<file path="src/rtl/io_cond_pkg.sv">
// io_cond_pkg: shared types and helpers for the key/switch input conditioner.
package io_cond_pkg;
  typedef enum logic [1:0] {IDLE, DELAY, REPEAT} rpt_state_t;
  localparam logic KEY_RELEASED_ACTIVE_LOW = 1'b1;
  localparam logic KEY_RELEASED_ACTIVE_HIGH = 1'b0;
  function automatic int cnt_width(input int n);
    return (n < 1) ? 1 : $clog2(n + 1);
  endfunction
endpackage

</file>
<file path="src/rtl/debounce_cell.sv">
// debounce_cell: two-flop synchroniser plus counter debounce; accept is high in the cycle before level flips.
module debounce_cell
  import io_cond_pkg::*;
#(
  parameter int DEBOUNCE_CYCLES = 50000,
  parameter logic RESET_LEVEL = 1'b0
) (
  input  logic Clock,
  input  logic Resetn,
  input  logic raw,
  output logic level,
  output logic accept
);
  localparam int W = cnt_width(DEBOUNCE_CYCLES);
  localparam logic [W-1:0] LAST = W'(DEBOUNCE_CYCLES - 1);
  logic meta_q, sync_q, level_q, level_d;
  logic [W-1:0] cnt_q, cnt_d;
  always_comb begin
    accept = (sync_q != level_q) && (cnt_q == LAST);
    level_d = accept ? sync_q : level_q;
    cnt_d = ((sync_q == level_q) || accept) ? '0 : cnt_q + 1'b1;
  end
  always_ff @(posedge Clock or negedge Resetn) begin
    if (!Resetn) begin
      meta_q <= RESET_LEVEL;
      sync_q <= RESET_LEVEL;
      level_q <= RESET_LEVEL;
      cnt_q <= '0;
    end else begin
      meta_q <= raw;
      sync_q <= meta_q;
      level_q <= level_d;
      cnt_q <= cnt_d;
    end
  end
  assign level = level_q;
endmodule

</file>
<file path="src/rtl/key_switch_conditioner.sv">
// key_switch_conditioner: debounced keys and switches with press pulses, auto-repeat
// and write-1-to-clear pending/overrun flags for memory-mapped I/O.
module key_switch_conditioner
  import io_cond_pkg::*;
#(
  parameter int NUM_KEYS = 4,
  parameter int NUM_SW = 10,
  parameter bit KEY_ACTIVE_LOW = 1'b1,
  parameter int DEBOUNCE_CYCLES = 50000,
  parameter int REPEAT_DELAY = 25000000,
  parameter int REPEAT_PERIOD = 5000000
) (
  input  logic                Clock,
  input  logic                Resetn,
  input  logic [NUM_KEYS-1:0] KEY,
  input  logic [NUM_SW-1:0]   SW,
  input  logic [NUM_KEYS-1:0] repeat_en,
  input  logic [NUM_KEYS-1:0] clr_pending,
  output logic [NUM_KEYS-1:0] key_level,
  output logic [NUM_KEYS-1:0] key_press,
  output logic [NUM_KEYS-1:0] pending,
  output logic [NUM_KEYS-1:0] overrun,
  output logic [NUM_SW-1:0]   sw_level,
  output logic                sw_change
);
  localparam logic KEY_REL = KEY_ACTIVE_LOW ? KEY_RELEASED_ACTIVE_LOW : KEY_RELEASED_ACTIVE_HIGH;
  localparam int RW = cnt_width(REPEAT_DELAY > REPEAT_PERIOD ? REPEAT_DELAY : REPEAT_PERIOD);
  localparam logic [RW-1:0] LAST_DELAY = RW'(REPEAT_DELAY - 1);
  localparam logic [RW-1:0] LAST_PERIOD = RW'(REPEAT_PERIOD - 1);
  logic [NUM_SW-1:0] sw_acc;
  logic sw_change_q, sw_change_d;
  for (genvar k = 0; k < NUM_KEYS; k++) begin : g_key
    logic raw_lvl, acc, lvl, press_acc, rel_acc, stop, hit;
    logic press_q, press_d, pend_q, pend_d, ovr_q, ovr_d;
    logic [RW-1:0] rcnt_q, rcnt_d;
    rpt_state_t state_q, state_d;
    debounce_cell #(.DEBOUNCE_CYCLES(DEBOUNCE_CYCLES), .RESET_LEVEL(KEY_REL)) u_cell (
      .Clock(Clock), .Resetn(Resetn), .raw(KEY[k]), .level(raw_lvl), .accept(acc)
    );
    // accept always toggles the level, so its direction follows from the current level
    always_comb begin
      lvl = raw_lvl ^ KEY_REL;
      press_acc = acc & ~lvl;
      rel_acc = acc & lvl;
      stop = ~repeat_en[k] | rel_acc;
      hit = (state_q == DELAY && rcnt_q == LAST_DELAY) || (state_q == REPEAT && rcnt_q == LAST_PERIOD);
      state_d = stop ? IDLE : press_acc ? DELAY : hit ? REPEAT : state_q;
      rcnt_d = (stop || press_acc || hit || state_q == IDLE) ? '0 : rcnt_q + 1'b1;
      press_d = press_acc | (hit & ~stop);
      pend_d = press_q | (pend_q & ~clr_pending[k]);
      ovr_d = ~clr_pending[k] & (ovr_q | (press_q & pend_q));
    end
    always_ff @(posedge Clock or negedge Resetn) begin
      if (!Resetn) begin
        state_q <= IDLE;
        rcnt_q <= '0;
        press_q <= 1'b0;
        pend_q <= 1'b0;
        ovr_q <= 1'b0;
      end else begin
        state_q <= state_d;
        rcnt_q <= rcnt_d;
        press_q <= press_d;
        pend_q <= pend_d;
        ovr_q <= ovr_d;
      end
    end
    assign key_level[k] = lvl;
    assign key_press[k] = press_q;
    assign pending[k] = pend_q;
    assign overrun[k] = ovr_q;
  end
  for (genvar s = 0; s < NUM_SW; s++) begin : g_sw
    debounce_cell #(.DEBOUNCE_CYCLES(DEBOUNCE_CYCLES), .RESET_LEVEL(1'b0)) u_cell (
      .Clock(Clock), .Resetn(Resetn), .raw(SW[s]), .level(sw_level[s]), .accept(sw_acc[s])
    );
  end
  always_comb sw_change_d = |sw_acc;
  always_ff @(posedge Clock or negedge Resetn) begin
    if (!Resetn) sw_change_q <= 1'b0;
    else sw_change_q <= sw_change_d;
  end
  assign sw_change = sw_change_q;
endmodule

</file>
<file path="config.mk">
export PLATFORM = asap7
export DESIGN_NAME = key_switch_conditioner
export DESIGN_NICKNAME = d
export VERILOG_FILES = /design/src/rtl/io_cond_pkg.sv /design/src/rtl/debounce_cell.sv /design/src/rtl/key_switch_conditioner.sv
export SDC_FILE = /design/constraint.sdc
export NUM_CORES = 1
export LEC_CHECK = 0
export BUFFER_PORTS_ARGS = -buffer_cell BUFx3_ASAP7_75t_R
export CORE_MARGIN = 1.5
export CORE_UTILIZATION = 54
export CORNER = BC
export CTS_BUF_LIST = BUFx8_ASAP7_75t_R
export CTS_CLUSTER_DIAMETER = 25
export DETAILED_ROUTE_END_ITERATION = 6
export GPL_TIMING_DRIVEN = 0
export PLACE_DENSITY_LB_ADDON = 0.25
export SETUP_SLACK_MARGIN = 5.0
export SKIP_CTS_REPAIR_TIMING = 1
export SYNTH_ARGS = -nofsm -noshare
export SYNTH_HDL_FRONTEND = slang
export SYNTH_SLANG_ARGS = --single-unit
</file>
<file path="constraint.sdc">
# times in ps, capacitances in fF
create_clock -name Clock -period 330 [get_ports Clock]
set_input_delay 66 -clock Clock [delete_from_list [all_inputs] [get_ports Clock]]
set_output_delay 66 -clock Clock [all_outputs]
set_load 1 [all_outputs]
</file>
==> results of run 1 <==
==> report_power, final <==
part | switching (mW) | total, mW | internal [mW]
logic | 0.113 | 0.173 | 0.0595
registers | 0.0284 | 1.07 | 1.04
clock network | 0.609 | 1.40 | 0.786
total | 0.751 | 2.63 | 1.88
==> cell families (layout without fill, tap and decap cells) <==
| group | after synthesis | in the layout |
|---|---|---|
| and+or+nand+nor | 959 | 959 |
| other | 1 | 387 |
| DFF | 387 | 387 |
| buffers and inverters | 229 | 368 |
| xor gates and xnor gates | 105 | 105 |
| AOI/OAI and AO/OA | 131 | 131 |
==> path summary, 6_finish.rpt <==
path,start,end,slack [ps]
worst min-delay path,clr_pending[1],g_key[1].pend_q$_DFF_PN0_,7
min in group asynchronous,Resetn,g_sw[4].u_cell.sync_q$_DFF_PN0_,8
worst max-delay path,g_key[0].rcnt_q[1]$_DFF_PN0_,g_key[0].rcnt_q[16]$_DFF_PN0_,78
worst min register to register,g_sw[6].u_cell.meta_q$_DFF_PN0_,g_sw[6].u_cell.sync_q$_DFF_PN0_,30
worst max register to register,g_key[0].rcnt_q[1]$_DFF_PN0_,g_key[0].rcnt_q[16]$_DFF_PN0_,78
max in group asynchronous,Resetn,g_key[0].u_cell.sync_q$_DFF_PN1_,110
==> sequential cells by signal (all words and copies together) (netlist names) <==
signal	flops
g_key.ovr_q	4
g_key.pend_q	4
g_key.press_q	4
g_key.rcnt_q	100
g_key.state_q	8
g_key.u_cell.cnt_q	64
g_key.u_cell.level	4
g_key.u_cell.meta_q	4
g_key.u_cell.sync_q	4
g_sw.u_cell.cnt_q	160
g_sw.u_cell.level	10
g_sw.u_cell.meta_q	10
g_sw.u_cell.sync_q	10
sw_change	1
==> through the flow <==
step | utilization (%) | instance area [µm²] | TNS [ps]
2_1_floorplan | - | 299 | 0
3_3_place_gp | 59.6 | 308 | -29088
3_5_place_dp | 59.8 | 309 | 0
4_1_cts | 61.9 | 320 | 0
5_1_grt | 62.1 | 321 | 0
6_report | 62.1 | 321 | 0
==> cells in the mapped netlist (all sizes together) <==
| library cell | number |
|---|---|
| AND2 | 51 |
| AND3 | 237 |
| AND4 | 93 |
| AND5 | 10 |
| AO21 | 9 |
| AO31 | 2 |
| AO32 | 2 |
| AO33 | 1 |
| AOI21 | 5 |
| AOI22 | 3 |
| BUF | 84 |
| DFFASRHQN | 387 |
| INV | 145 |
| NAND2 | 178 |
| NAND3 | 2 |
| NOR2 | 43 |
| NOR3 | 5 |
| OA21 | 22 |
| OA211 | 11 |
| OA22 | 1 |
| OA33 | 1 |
| OAI21 | 73 |
| OAI22 | 1 |
| OR2 | 78 |
| OR3 | 113 |
| OR4 | 105 |
| OR5 | 44 |
| TIEHI | 1 |
| XNOR2 | 30 |
| XOR2 | 75 |
==> routing by layer <==
layer | track usage (%) | vias to the layer above | share of wire (%)
M1 | - | 6910 | -
M2 | 19.5 | 10435 | 39
M3 | 16.8 | 819 | 51
M4 | 1.96 | 105 | 7.7
M5 | 1.53 | 0 | 2.3
M6 | 0 | 0 | 0
M7 | 0 | - | 0
==> placed cells by master, fill, tap and decap left out, types with 3 or more instances in the layout <==
cell / netlist / layout
AND3x2: 18 / 18
BUFx3: 17 / 66
BUFx6f: 7 / 7
OA211x2: 11 / 11
AND5x1: 10 / 10
OR5x1: 44 / 44
OR3x1: 113 / 113
AND3x1: 219 / 219
INVx1: 145 / 158
OAI21x1: 73 / 73
XNOR2x1: 4 / 4
AND4x1: 71 / 71
AND4x2: 22 / 22
NAND2x1: 178 / 178
OR2x2: 78 / 78
BUFx4f: 3 / 3
XNOR2x2: 26 / 26
AO21x1: 8 / 8
OR4x1: 104 / 104
BUFx2: 57 / 71
AND2x2: 51 / 51
TIEHIx1: 1 / 387
XOR2x2: 75 / 75
NOR3x1: 4 / 4
AOI22x1: 3 / 3
AOI21x1: 5 / 5
OA21x2: 22 / 22
NOR2x1: 43 / 43
BUFx8: 0 / 58
DFFASRHQNx1: 387 / 387
==> area by class of cell <==
cell class | instances | area [µm²]
multi-input cells | 1195 | 122
fillers | 2614 | 196
plain buffers | 84 | 7.01
well taps | 168 | 4.90
clock buffers | 57 | 9.97
tie cells | 387 | 16.9
repair buffers | 67 | 6.56
inverters | 145 | 6.34
flip-flops and latches | 387 | 147
clock inverters | 15 | 0.685
==> impl_results.md, run 1 <==
- Remaining DRCs: 0
- PD cells: 8210 nW/µm²
- Run status: completed
- WL/cell: 1.83 µm
- Largest net degree at the start of global routing: 110
- Worst setup SP type: flip-flop
- Synth top area share: 52.1%
- Worst path most repeated cell: OR4x1
- Synthesized flop and latch total: 387
- Synth Warn #: 1
- Hold path depth: 2
- Remaining Overflow, GRT: 0
- Initial core utilization: 54.5%
- # placed instances: 2419
- Rel. slew slack: 1.33%
- CP max FO: 10
- Clock buffer depth: 3
- First-pass GRT wire length: 7700 µm
- Root Driver: BUFx8
- Top delay family on crit path: simple AND/OR/NAND/NOR gates
- Number of top-level pins: 51
- Rows: 84
- R2R cell count: 6
- Arrival time worst endpoint: 301 ps
- Crit. End Element: flip-flop
- GRT Total Usage: 8.13%
- Simple-Gate Fraction of Synth Area: 31.8%
- Hold WC Path Type: in -> reg
- Clk pin slew, worst setup/hold paths: 12 ps
- Worst path cell trace: OR5x1 > OR4x1 > BUFx3 > OR4x1 > XOR2x2 > AND3x2
- Adder-cell share of the synthesized area: 0%
- Xor/xnor cell area share of the yosys netlist: 6.00%
- Synthesis-to-finish area growth: 13.8%
- CP required: 379 ps
- M3 Wirelength: 2360 µm
- Peak VDD IR: 2930 µV
- Core area: 517 µm²
- Die Y-Extent: 25.8 µm
- Final min period: 252 ps
- ANT cells: 0
- CTS Buf Count: 45
- Total power after layout: 2.63 mW
- Crit-path slowest cell: DFFASRHQNx1
- Final setup violation count: 0
- Max_cap viols: 0
- M2 Wirelength: 1770 µm
- Compound-cell area share of the yosys netlist: 5.38%
- DR iter-0 viols: 398
- Post-synth top area cell: DFFASRHQNx1
- Die footprint: 668 µm²
- Worst Path Buf+Inv: 1
- Fin Hold WS: 6.96 ps
- TritonCTS clock tree: done
- Max Clock Freq: 3970 MHz
- Largest family of logic cells by synthesized area: simple AND/OR/NAND/NOR gates
- Vias in the first global route: 17050
- Final worst-path cycle share: 76.4%
- Mapped Cells: 1812
- 1st-pass router iterations: 4
- Clk Latency, worst-skew pair: 65 ps
- DR vias: 18269
- Cell variety after synth: 39
- Syn_area_per_cell: 0.155 µm²
- CP Class: reg -> reg
- RSZ-0062 raised after global routing: no
- IO buf count: 50
- Max stage delay on crit path: 52 ps
- Detailed Place HPWL: 3160 µm
- Synthesized cell area: 282 µm²
- Die Wd: 25.8 µm
- Non-Filler Instances: 2505
- Routed wl M4: 355 µm
- CTS sink cnt: 387
- P_leak: 149 nW
- Share of layout cells above drive strength 1: 22.3%
- Max Clock Skew: 4.31 ps
- Max Slew Vio Count: 0
- Final hold violation count: 0
- DR vias/cell: 7.29
- Post-route setup slack: 77.9 ps
- Post-route ant nets: 0
- CTS H-Tree Depth: 2
- Nets: 2336
- Drt total wl: 4590 µm
- Ranking of synthesized cells by area: DFFASRHQNx1, AND3x1, NAND2x1
- DP Worst Slack: 82.0 ps
- Register area share after synthesis: 52.1%
- Slew @ Worst Pin: 316 ps
- CP Depth: 6
- GPL Wtd Cong: 0.547
(Power assumes the default switching activity.)
==> run 2: changes to the inputs <==
Clock period 330 ps to 210 ps, I/O delays scaled along.
==> run 2 against run 1 <==
The run now ends with negative setup slack unresolved. Non-clock buffer count up 331. Register-to-register slack worse by 100 ps. Clock-buffer cell count up 1. First-iteration DRC count up 13%. Final cell count up 14%. Largest cell class unchanged. Largest power group unchanged.
==> impl_results.md, run 2 (synthesized netlist as in run 1, its figures left out) <==
- Run status: finished with violations
- Failing checks: negative setup slack
- Core area: 517 µm²
- CTS H-Tree Depth: 2
- Max reg flops: 160
- WL/cell: 1.78 µm
- CTS sink cnt: 387
- Number of top-level pins: 51
- Slew @ Worst Pin: 226 ps
- TritonCTS clock tree: done
- Crit. End Element: flip-flop
- DR vias: 19981
- First-pass GRT wire length: 7660 µm
- Peak VDD IR: 5150 µV
- Hold WC Path Type: in -> reg
- DR iter-0 viols: 448
- Vias in the first global route: 16913
- ANT cells: 0
- Rows: 84
- Final min period: 234 ps
- Drt total wl: 5050 µm
- Max Slew Vio Count: 0
- GPL Wtd Cong: 0.550
- Clock buffer depth: 3
- Remaining DRCs: 0
- Non-Filler Instances: 2845
- CP Class: reg -> reg
- Fin Hold WS: 4.58 ps
- P_leak: 200 nW
- Area of the multi-input gates: 123 µm²
- Worst setup SP type: flip-flop
- Die Wd: 25.8 µm
- CP max FO: 6
- Post-route ant nets: 0
- Rel. slew slack: 29.5%
- RSZ-0062 raised after global routing: yes
- DR vias/cell: 7.02
- Synthesis-to-finish area growth: 26.2%
- Detailed Place HPWL: 3140 µm
- Register with the highest flop count: g_sw.u_cell.cnt_q
- GRT Total Usage: 8.12%
- Final worst-path cycle share: 111%
- Most frequent cells in the layout: DFFASRHQNx1, TIEHIx1, BUFx3
- CP required: 262 ps
- Remaining Overflow, GRT: 0
- IO buf count: 50
- Clk Latency, worst-skew pair: 67 ps
- # placed instances: 2419
- Die footprint: 668 µm²
- Post-route setup slack: -23.8 ps
- Fillers: 2545
- FF/Latch Area: 147 µm²
- Initial core utilization: 54.5%
- Max_cap viols: 0
- Nets: 2667
- Share of layout cells above drive strength 1: 33.2%
- Largest net degree at the start of global routing: 125
- Biggest regs: g_sw.u_cell.cnt_q (160), g_key.rcnt_q (100), g_key.u_cell.cnt_q (64)
- Final setup violation count: 131
- CTS Buf Count: 45
- Root Driver: BUFx8
- Max Clock Freq: 4280 MHz
- Arrival time worst endpoint: 286 ps
- Die Y-Extent: 25.8 µm
- DP Worst Slack: -36.5 ps
- Final hold violation count: 0
- Clk pin slew, worst setup/hold paths: 12 ps
- Max Clock Skew: 4.83 ps
- PD cells: 12200 nW/µm²
- 1st-pass router iterations: 4
## run 2: cell types whose count changed in the layout (fill, tap and decap cells not counted), sizes merged
cell	change
BUF	+332
INV	+8
## run 2: routing by layer
layer / track usage, % / wire [µm] / vias up
M6: 0 / 0 / 0
M3: 17.1 / 2650 / 964
M7: 0 / 0 / -
M5: 1.56 / 122 / 0
M1: - / - / 7578
M4: 1.89 / 389 / 132
M2: 19.1 / 1890 / 11307
## run 2: worst max-delay path, cell delays in order (launching register included)
cell and delay, ps:
DFFASRHQNx1 43, OR4x1 28, BUFx3 17, OR3x1 25, BUFx6f 16, OR5x1 41
XOR2x2 27, AND3x2 20
## run 2: power breakdown
group	total [mW]	switching, mW	internal (mW)	leakage (nW)
Sequential	1.66	0.0315	1.63	39.3
Combinational	0.381	0.214	0.167	151
Clock	2.28	1.01	1.27	9.51
## run 2: layout make-up
class | instances | area share [%]
plain buffers | 76 | 2.50
clock buffers | 58 | 2.86
clock inverters | 23 | 0.361
inverters | 145 | 1.80
multi-input cells | 1195 | 34.6
flip-flops and latches | 387 | 41.3
well taps | 168 | 1.38
tie cells | 387 | 4.76
repair buffers | 406 | 10.4
## run 2: final timing paths
check	startpoint	to	slack, ps	cells after the start
min reg2reg	g_sw[4].u_cell.meta_q$_DFF_PN0_	g_sw[4].u_cell.sync_q$_DFF_PN0_	29	1
max in group asynchronous	Resetn	g_key[1].u_cell.sync_q$_DFF_PN1_	8	4
min in group asynchronous	Resetn	g_key[2].rcnt_q[19]$_DFF_PN0_	6	3
min	clr_pending[2]	g_key[2].pend_q$_DFF_PN0_	5	4
max	g_key[3].rcnt_q[3]$_DFF_PN0_	g_key[3].rcnt_q[18]$_DFF_PN0_	-24	7
max reg2reg	g_key[3].rcnt_q[3]$_DFF_PN0_	g_key[3].rcnt_q[18]$_DFF_PN0_	-24	7
## run 2: per-stage QoR
stage | util (%) | total power [mW] | setup TNS, ps | instance area (µm²)
2_1_floorplan | - | 1.88 | -884 | 299
3_3_place_gp | 59.7 | 1.97 | -66922 | 309
3_5_place_dp | 60.0 | 1.98 | -2468 | 310
4_1_cts | 62.2 | 4.25 | -3059 | 321
5_1_grt | 68.8 | 4.47 | -2100 | 355
6_report | 68.8 | 4.33 | -1491 | 355
==> run 3: changes to the inputs <==
Settings changed: ABC_AREA set to 1, CAP_MARGIN set to 40, TNS_END_PERCENT set to 50.
==> run 3 against run 2 <==
The flow finishes with violations (max-slew violations, negative setup slack). Register-to-register slack better by 17 ps. Via count is 0.75% lower. Final cell count is 9.9% higher. Critical path type unchanged. Wire length is 3.0% lower.
==> impl_results.md, run 3 <==
- Run status: finished with violations
- Failing checks: max-slew violations, negative setup slack
- Worst setup SP type: flip-flop
- Max Slew Vio Count: 89
- M2 Wirelength: 1920 µm
- Max reg flops: 160
- Register area share after synthesis: 46.3%
- ANT cells: 0
- Total power after layout: 4.43 mW
- Rows: 89
- Synthesis-to-finish area growth: 20.2%
- Fillers: 2940
- DR vias: 19832
- PD cells: 11600 nW/µm²
- Arrival time worst endpoint: 267 ps
- Internal: 3.16 mW
- Max Clock Skew: 5.42 ps
- M3 Wirelength: 2550 µm
- Hold WC Path Type: in -> reg
- DR vias/cell: 6.34
- Detailed Place HPWL: 3290 µm
- Clock share of power: 55.2%
- Cell variety after synth: 36
- Fin Hold WS: 3.00 ps
- CTS Buf Count: 47
- CTS sink cnt: 387
- Number of top-level pins: 51
- Final min period: 217 ps
- Register with the highest flop count: g_sw.u_cell.cnt_q
- CP required: 260 ps
- Die footprint: 741 µm²
- Syn_area_per_cell: 0.144 µm²
- Compound-cell area share of the yosys netlist: 6.80%
- Vias in the first global route: 18239
- Die Wd: 27.2 µm
- Area of the multi-input gates: 154 µm²
- Adder-cell share of the synthesized area: 0%
- Biggest regs: g_sw.u_cell.cnt_q (160), g_key.rcnt_q (100), g_key.u_cell.cnt_q (64)
- CP Class: reg -> reg
- First-pass GRT wire length: 8030 µm
- Sequential power share: 37.3%
- Post-synth top area cell: DFFASRHQNx1
- Most frequent cells in the layout: DFFASRHQNx1, TIEHIx1, INVx1
- Synthesized cell area: 317 µm²
- Core area: 581 µm²
- FF/Latch Area: 147 µm²
- Remaining DRCs: 0
- Switching Fraction: 28.8%
- Synth top area share: 46.3%
- Post-synth top cells: DFFASRHQNx1, INVx1, NOR2x1
- Die Y-Extent: 27.2 µm
- WL/cell: 1.57 µm
- Synth Warn #: 1
- Nets: 2935
- P_leak: 194 nW
- Final hold violation count: 0
- Final worst-path cycle share: 103%
- Share of layout cells above drive strength 1: 27.1%
- Remaining Overflow, GRT: 0
- Routed wl M4: 308 µm
- 1st-pass router iterations: 4
- Xor/xnor cell area share of the yosys netlist: 5.32%
- Count leader, synth: DFFASRHQNx1
- Simple-Gate Fraction of Synth Area: 35.4%
- Root Driver: BUFx8
- TritonCTS clock tree: done
- Final setup violation count: 36
- Mapped Cells: 2206
- Max Clock Freq: 4610 MHz
- Clk Latency, worst-skew pair: 67 ps
- Cell area after layout: 381 µm²
- Synthesized flop and latch total: 387
- DR iter-0 viols: 502
- Clk pin slew, worst setup/hold paths: 12 ps
- Crit. End Element: flip-flop
- Combinational share of power: 7.4%
- CTS H-Tree Depth: 2
- GPL Wtd Cong: 0.548
- IO buf count: 50
- Initial core utilization: 54.5%
- Slew @ Worst Pin: 427 ps
- Post-route ant nets: 0
- Placed inst area: 345 µm²
- Ys async rst share: 100%
- Drt total wl: 4900 µm
- Ranking of synthesized cells by area: DFFASRHQNx1, NOR2x1, NAND2x1
- Peak VDD IR: 4770 µV
- Max_cap viols: 0
- GRT Total Usage: 7.69%
- Rel. slew slack: -33.3%
- Largest family of logic cells by synthesized area: simple AND/OR/NAND/NOR gates
- RSZ-0062 raised after global routing: yes
- Clock buffer depth: 3
- Primary FF master, synth: DFFASRHQNx1
- CP max FO: 5
- Largest net degree at the start of global routing: 129
- Post-route setup slack: -6.93 ps
- Setup TNS: -183 ps
- P_sw: 1.27 mW
==> run 3: critical path: stages (launching register included) <==
cell and delay [ps]:
DFFASRHQNx1 47, NOR2x1 19, NAND2x2 13, NOR2x1 13, NAND3x1 16, NOR2x1 15, AOI21x1 18, NAND2x2 17
BUFx6f 18, BUFx12f 13, AOI21x1 9
==> run 3: stage by stage <==
step           std cells  worst slack, ps  utilization [%]
2_1_floorplan       2592             2.52                -
5_1_grt             3126            -15.2             65.5
3_3_place_gp        2820             -328             59.0
3_5_place_dp        2823            -14.1             59.3
6_report            3126            -6.93             65.5
4_1_cts             2909            -17.9             61.4
==> run 3: layout make-up <==
cell class,count,area share (%)
multi-input combinational,1431,40.5
sequential,387,38.5
timing repair buffer,268,6.44
tie,387,4.45
inverter,339,3.94
clock buffer,65,2.99
buffer,49,1.44
tap,178,1.36
clock inverter,21,0.314
timing repair inverter,1,0.0153
==> run 3: final timing paths <==
check | startpoint | end | cells after the start | slack (ps)
max | g_key[2].rcnt_q[2]$_DFF_PN0_ | g_key[2].rcnt_q[20]$_DFF_PN0_ | 10 | -7
min | clr_pending[0] | g_key[0].ovr_q$_DFF_PN0_ | 4 | 3
max in group asynchronous | Resetn | g_key[3].u_cell.meta_q$_DFF_PN1_ | 3 | 5
min in group asynchronous | Resetn | g_sw[4].u_cell.cnt_q[12]$_DFF_PN0_ | 3 | 10
min reg2reg | g_sw[1].u_cell.meta_q$_DFF_PN0_ | g_sw[1].u_cell.sync_q$_DFF_PN0_ | 1 | 28
max reg2reg | g_key[2].rcnt_q[2]$_DFF_PN0_ | g_key[2].rcnt_q[20]$_DFF_PN0_ | 10 | -7
==> run 3: routing by layer <==
metal	share of wire (%)	vias up	global-route usage, %
M7	0	-	0
M6	0	0	0
M5	2.2	0	1.67
M4	6.3	104	1.58
M3	52	672	16.1
M2	39	11157	18.2
M1	-	7899	-
==> run 3: cell families (layout without fill, tap and decap cells) <==
| logic type | after synthesis | after routing |
|---|---|---|
| AO/OA/AOI/OAI | 195 | 195 |
| buffers and inverters | 388 | 743 |
| AND/OR/NAND/NOR | 1130 | 1131 |
| other | 1 | 387 |
| XOR/XNOR | 105 | 105 |
| flip-flops | 387 | 387 |
==> run 3: power by group through the flow <==
| stage | sequential [mW] | combinational, mW | clock, mW |
|---|---|---|---|
| 2_1_floorplan | 1.69 | 0.186 | 0 |
| 3_3_place_gp | 1.69 | 0.263 | 0 |
| 5_1_grt | 1.66 | 0.351 | 2.58 |
| 6_report | 1.66 | 0.329 | 2.45 |
| 3_5_place_dp | 1.69 | 0.277 | 0 |
| 4_1_cts | 1.66 | 0.278 | 2.48 |
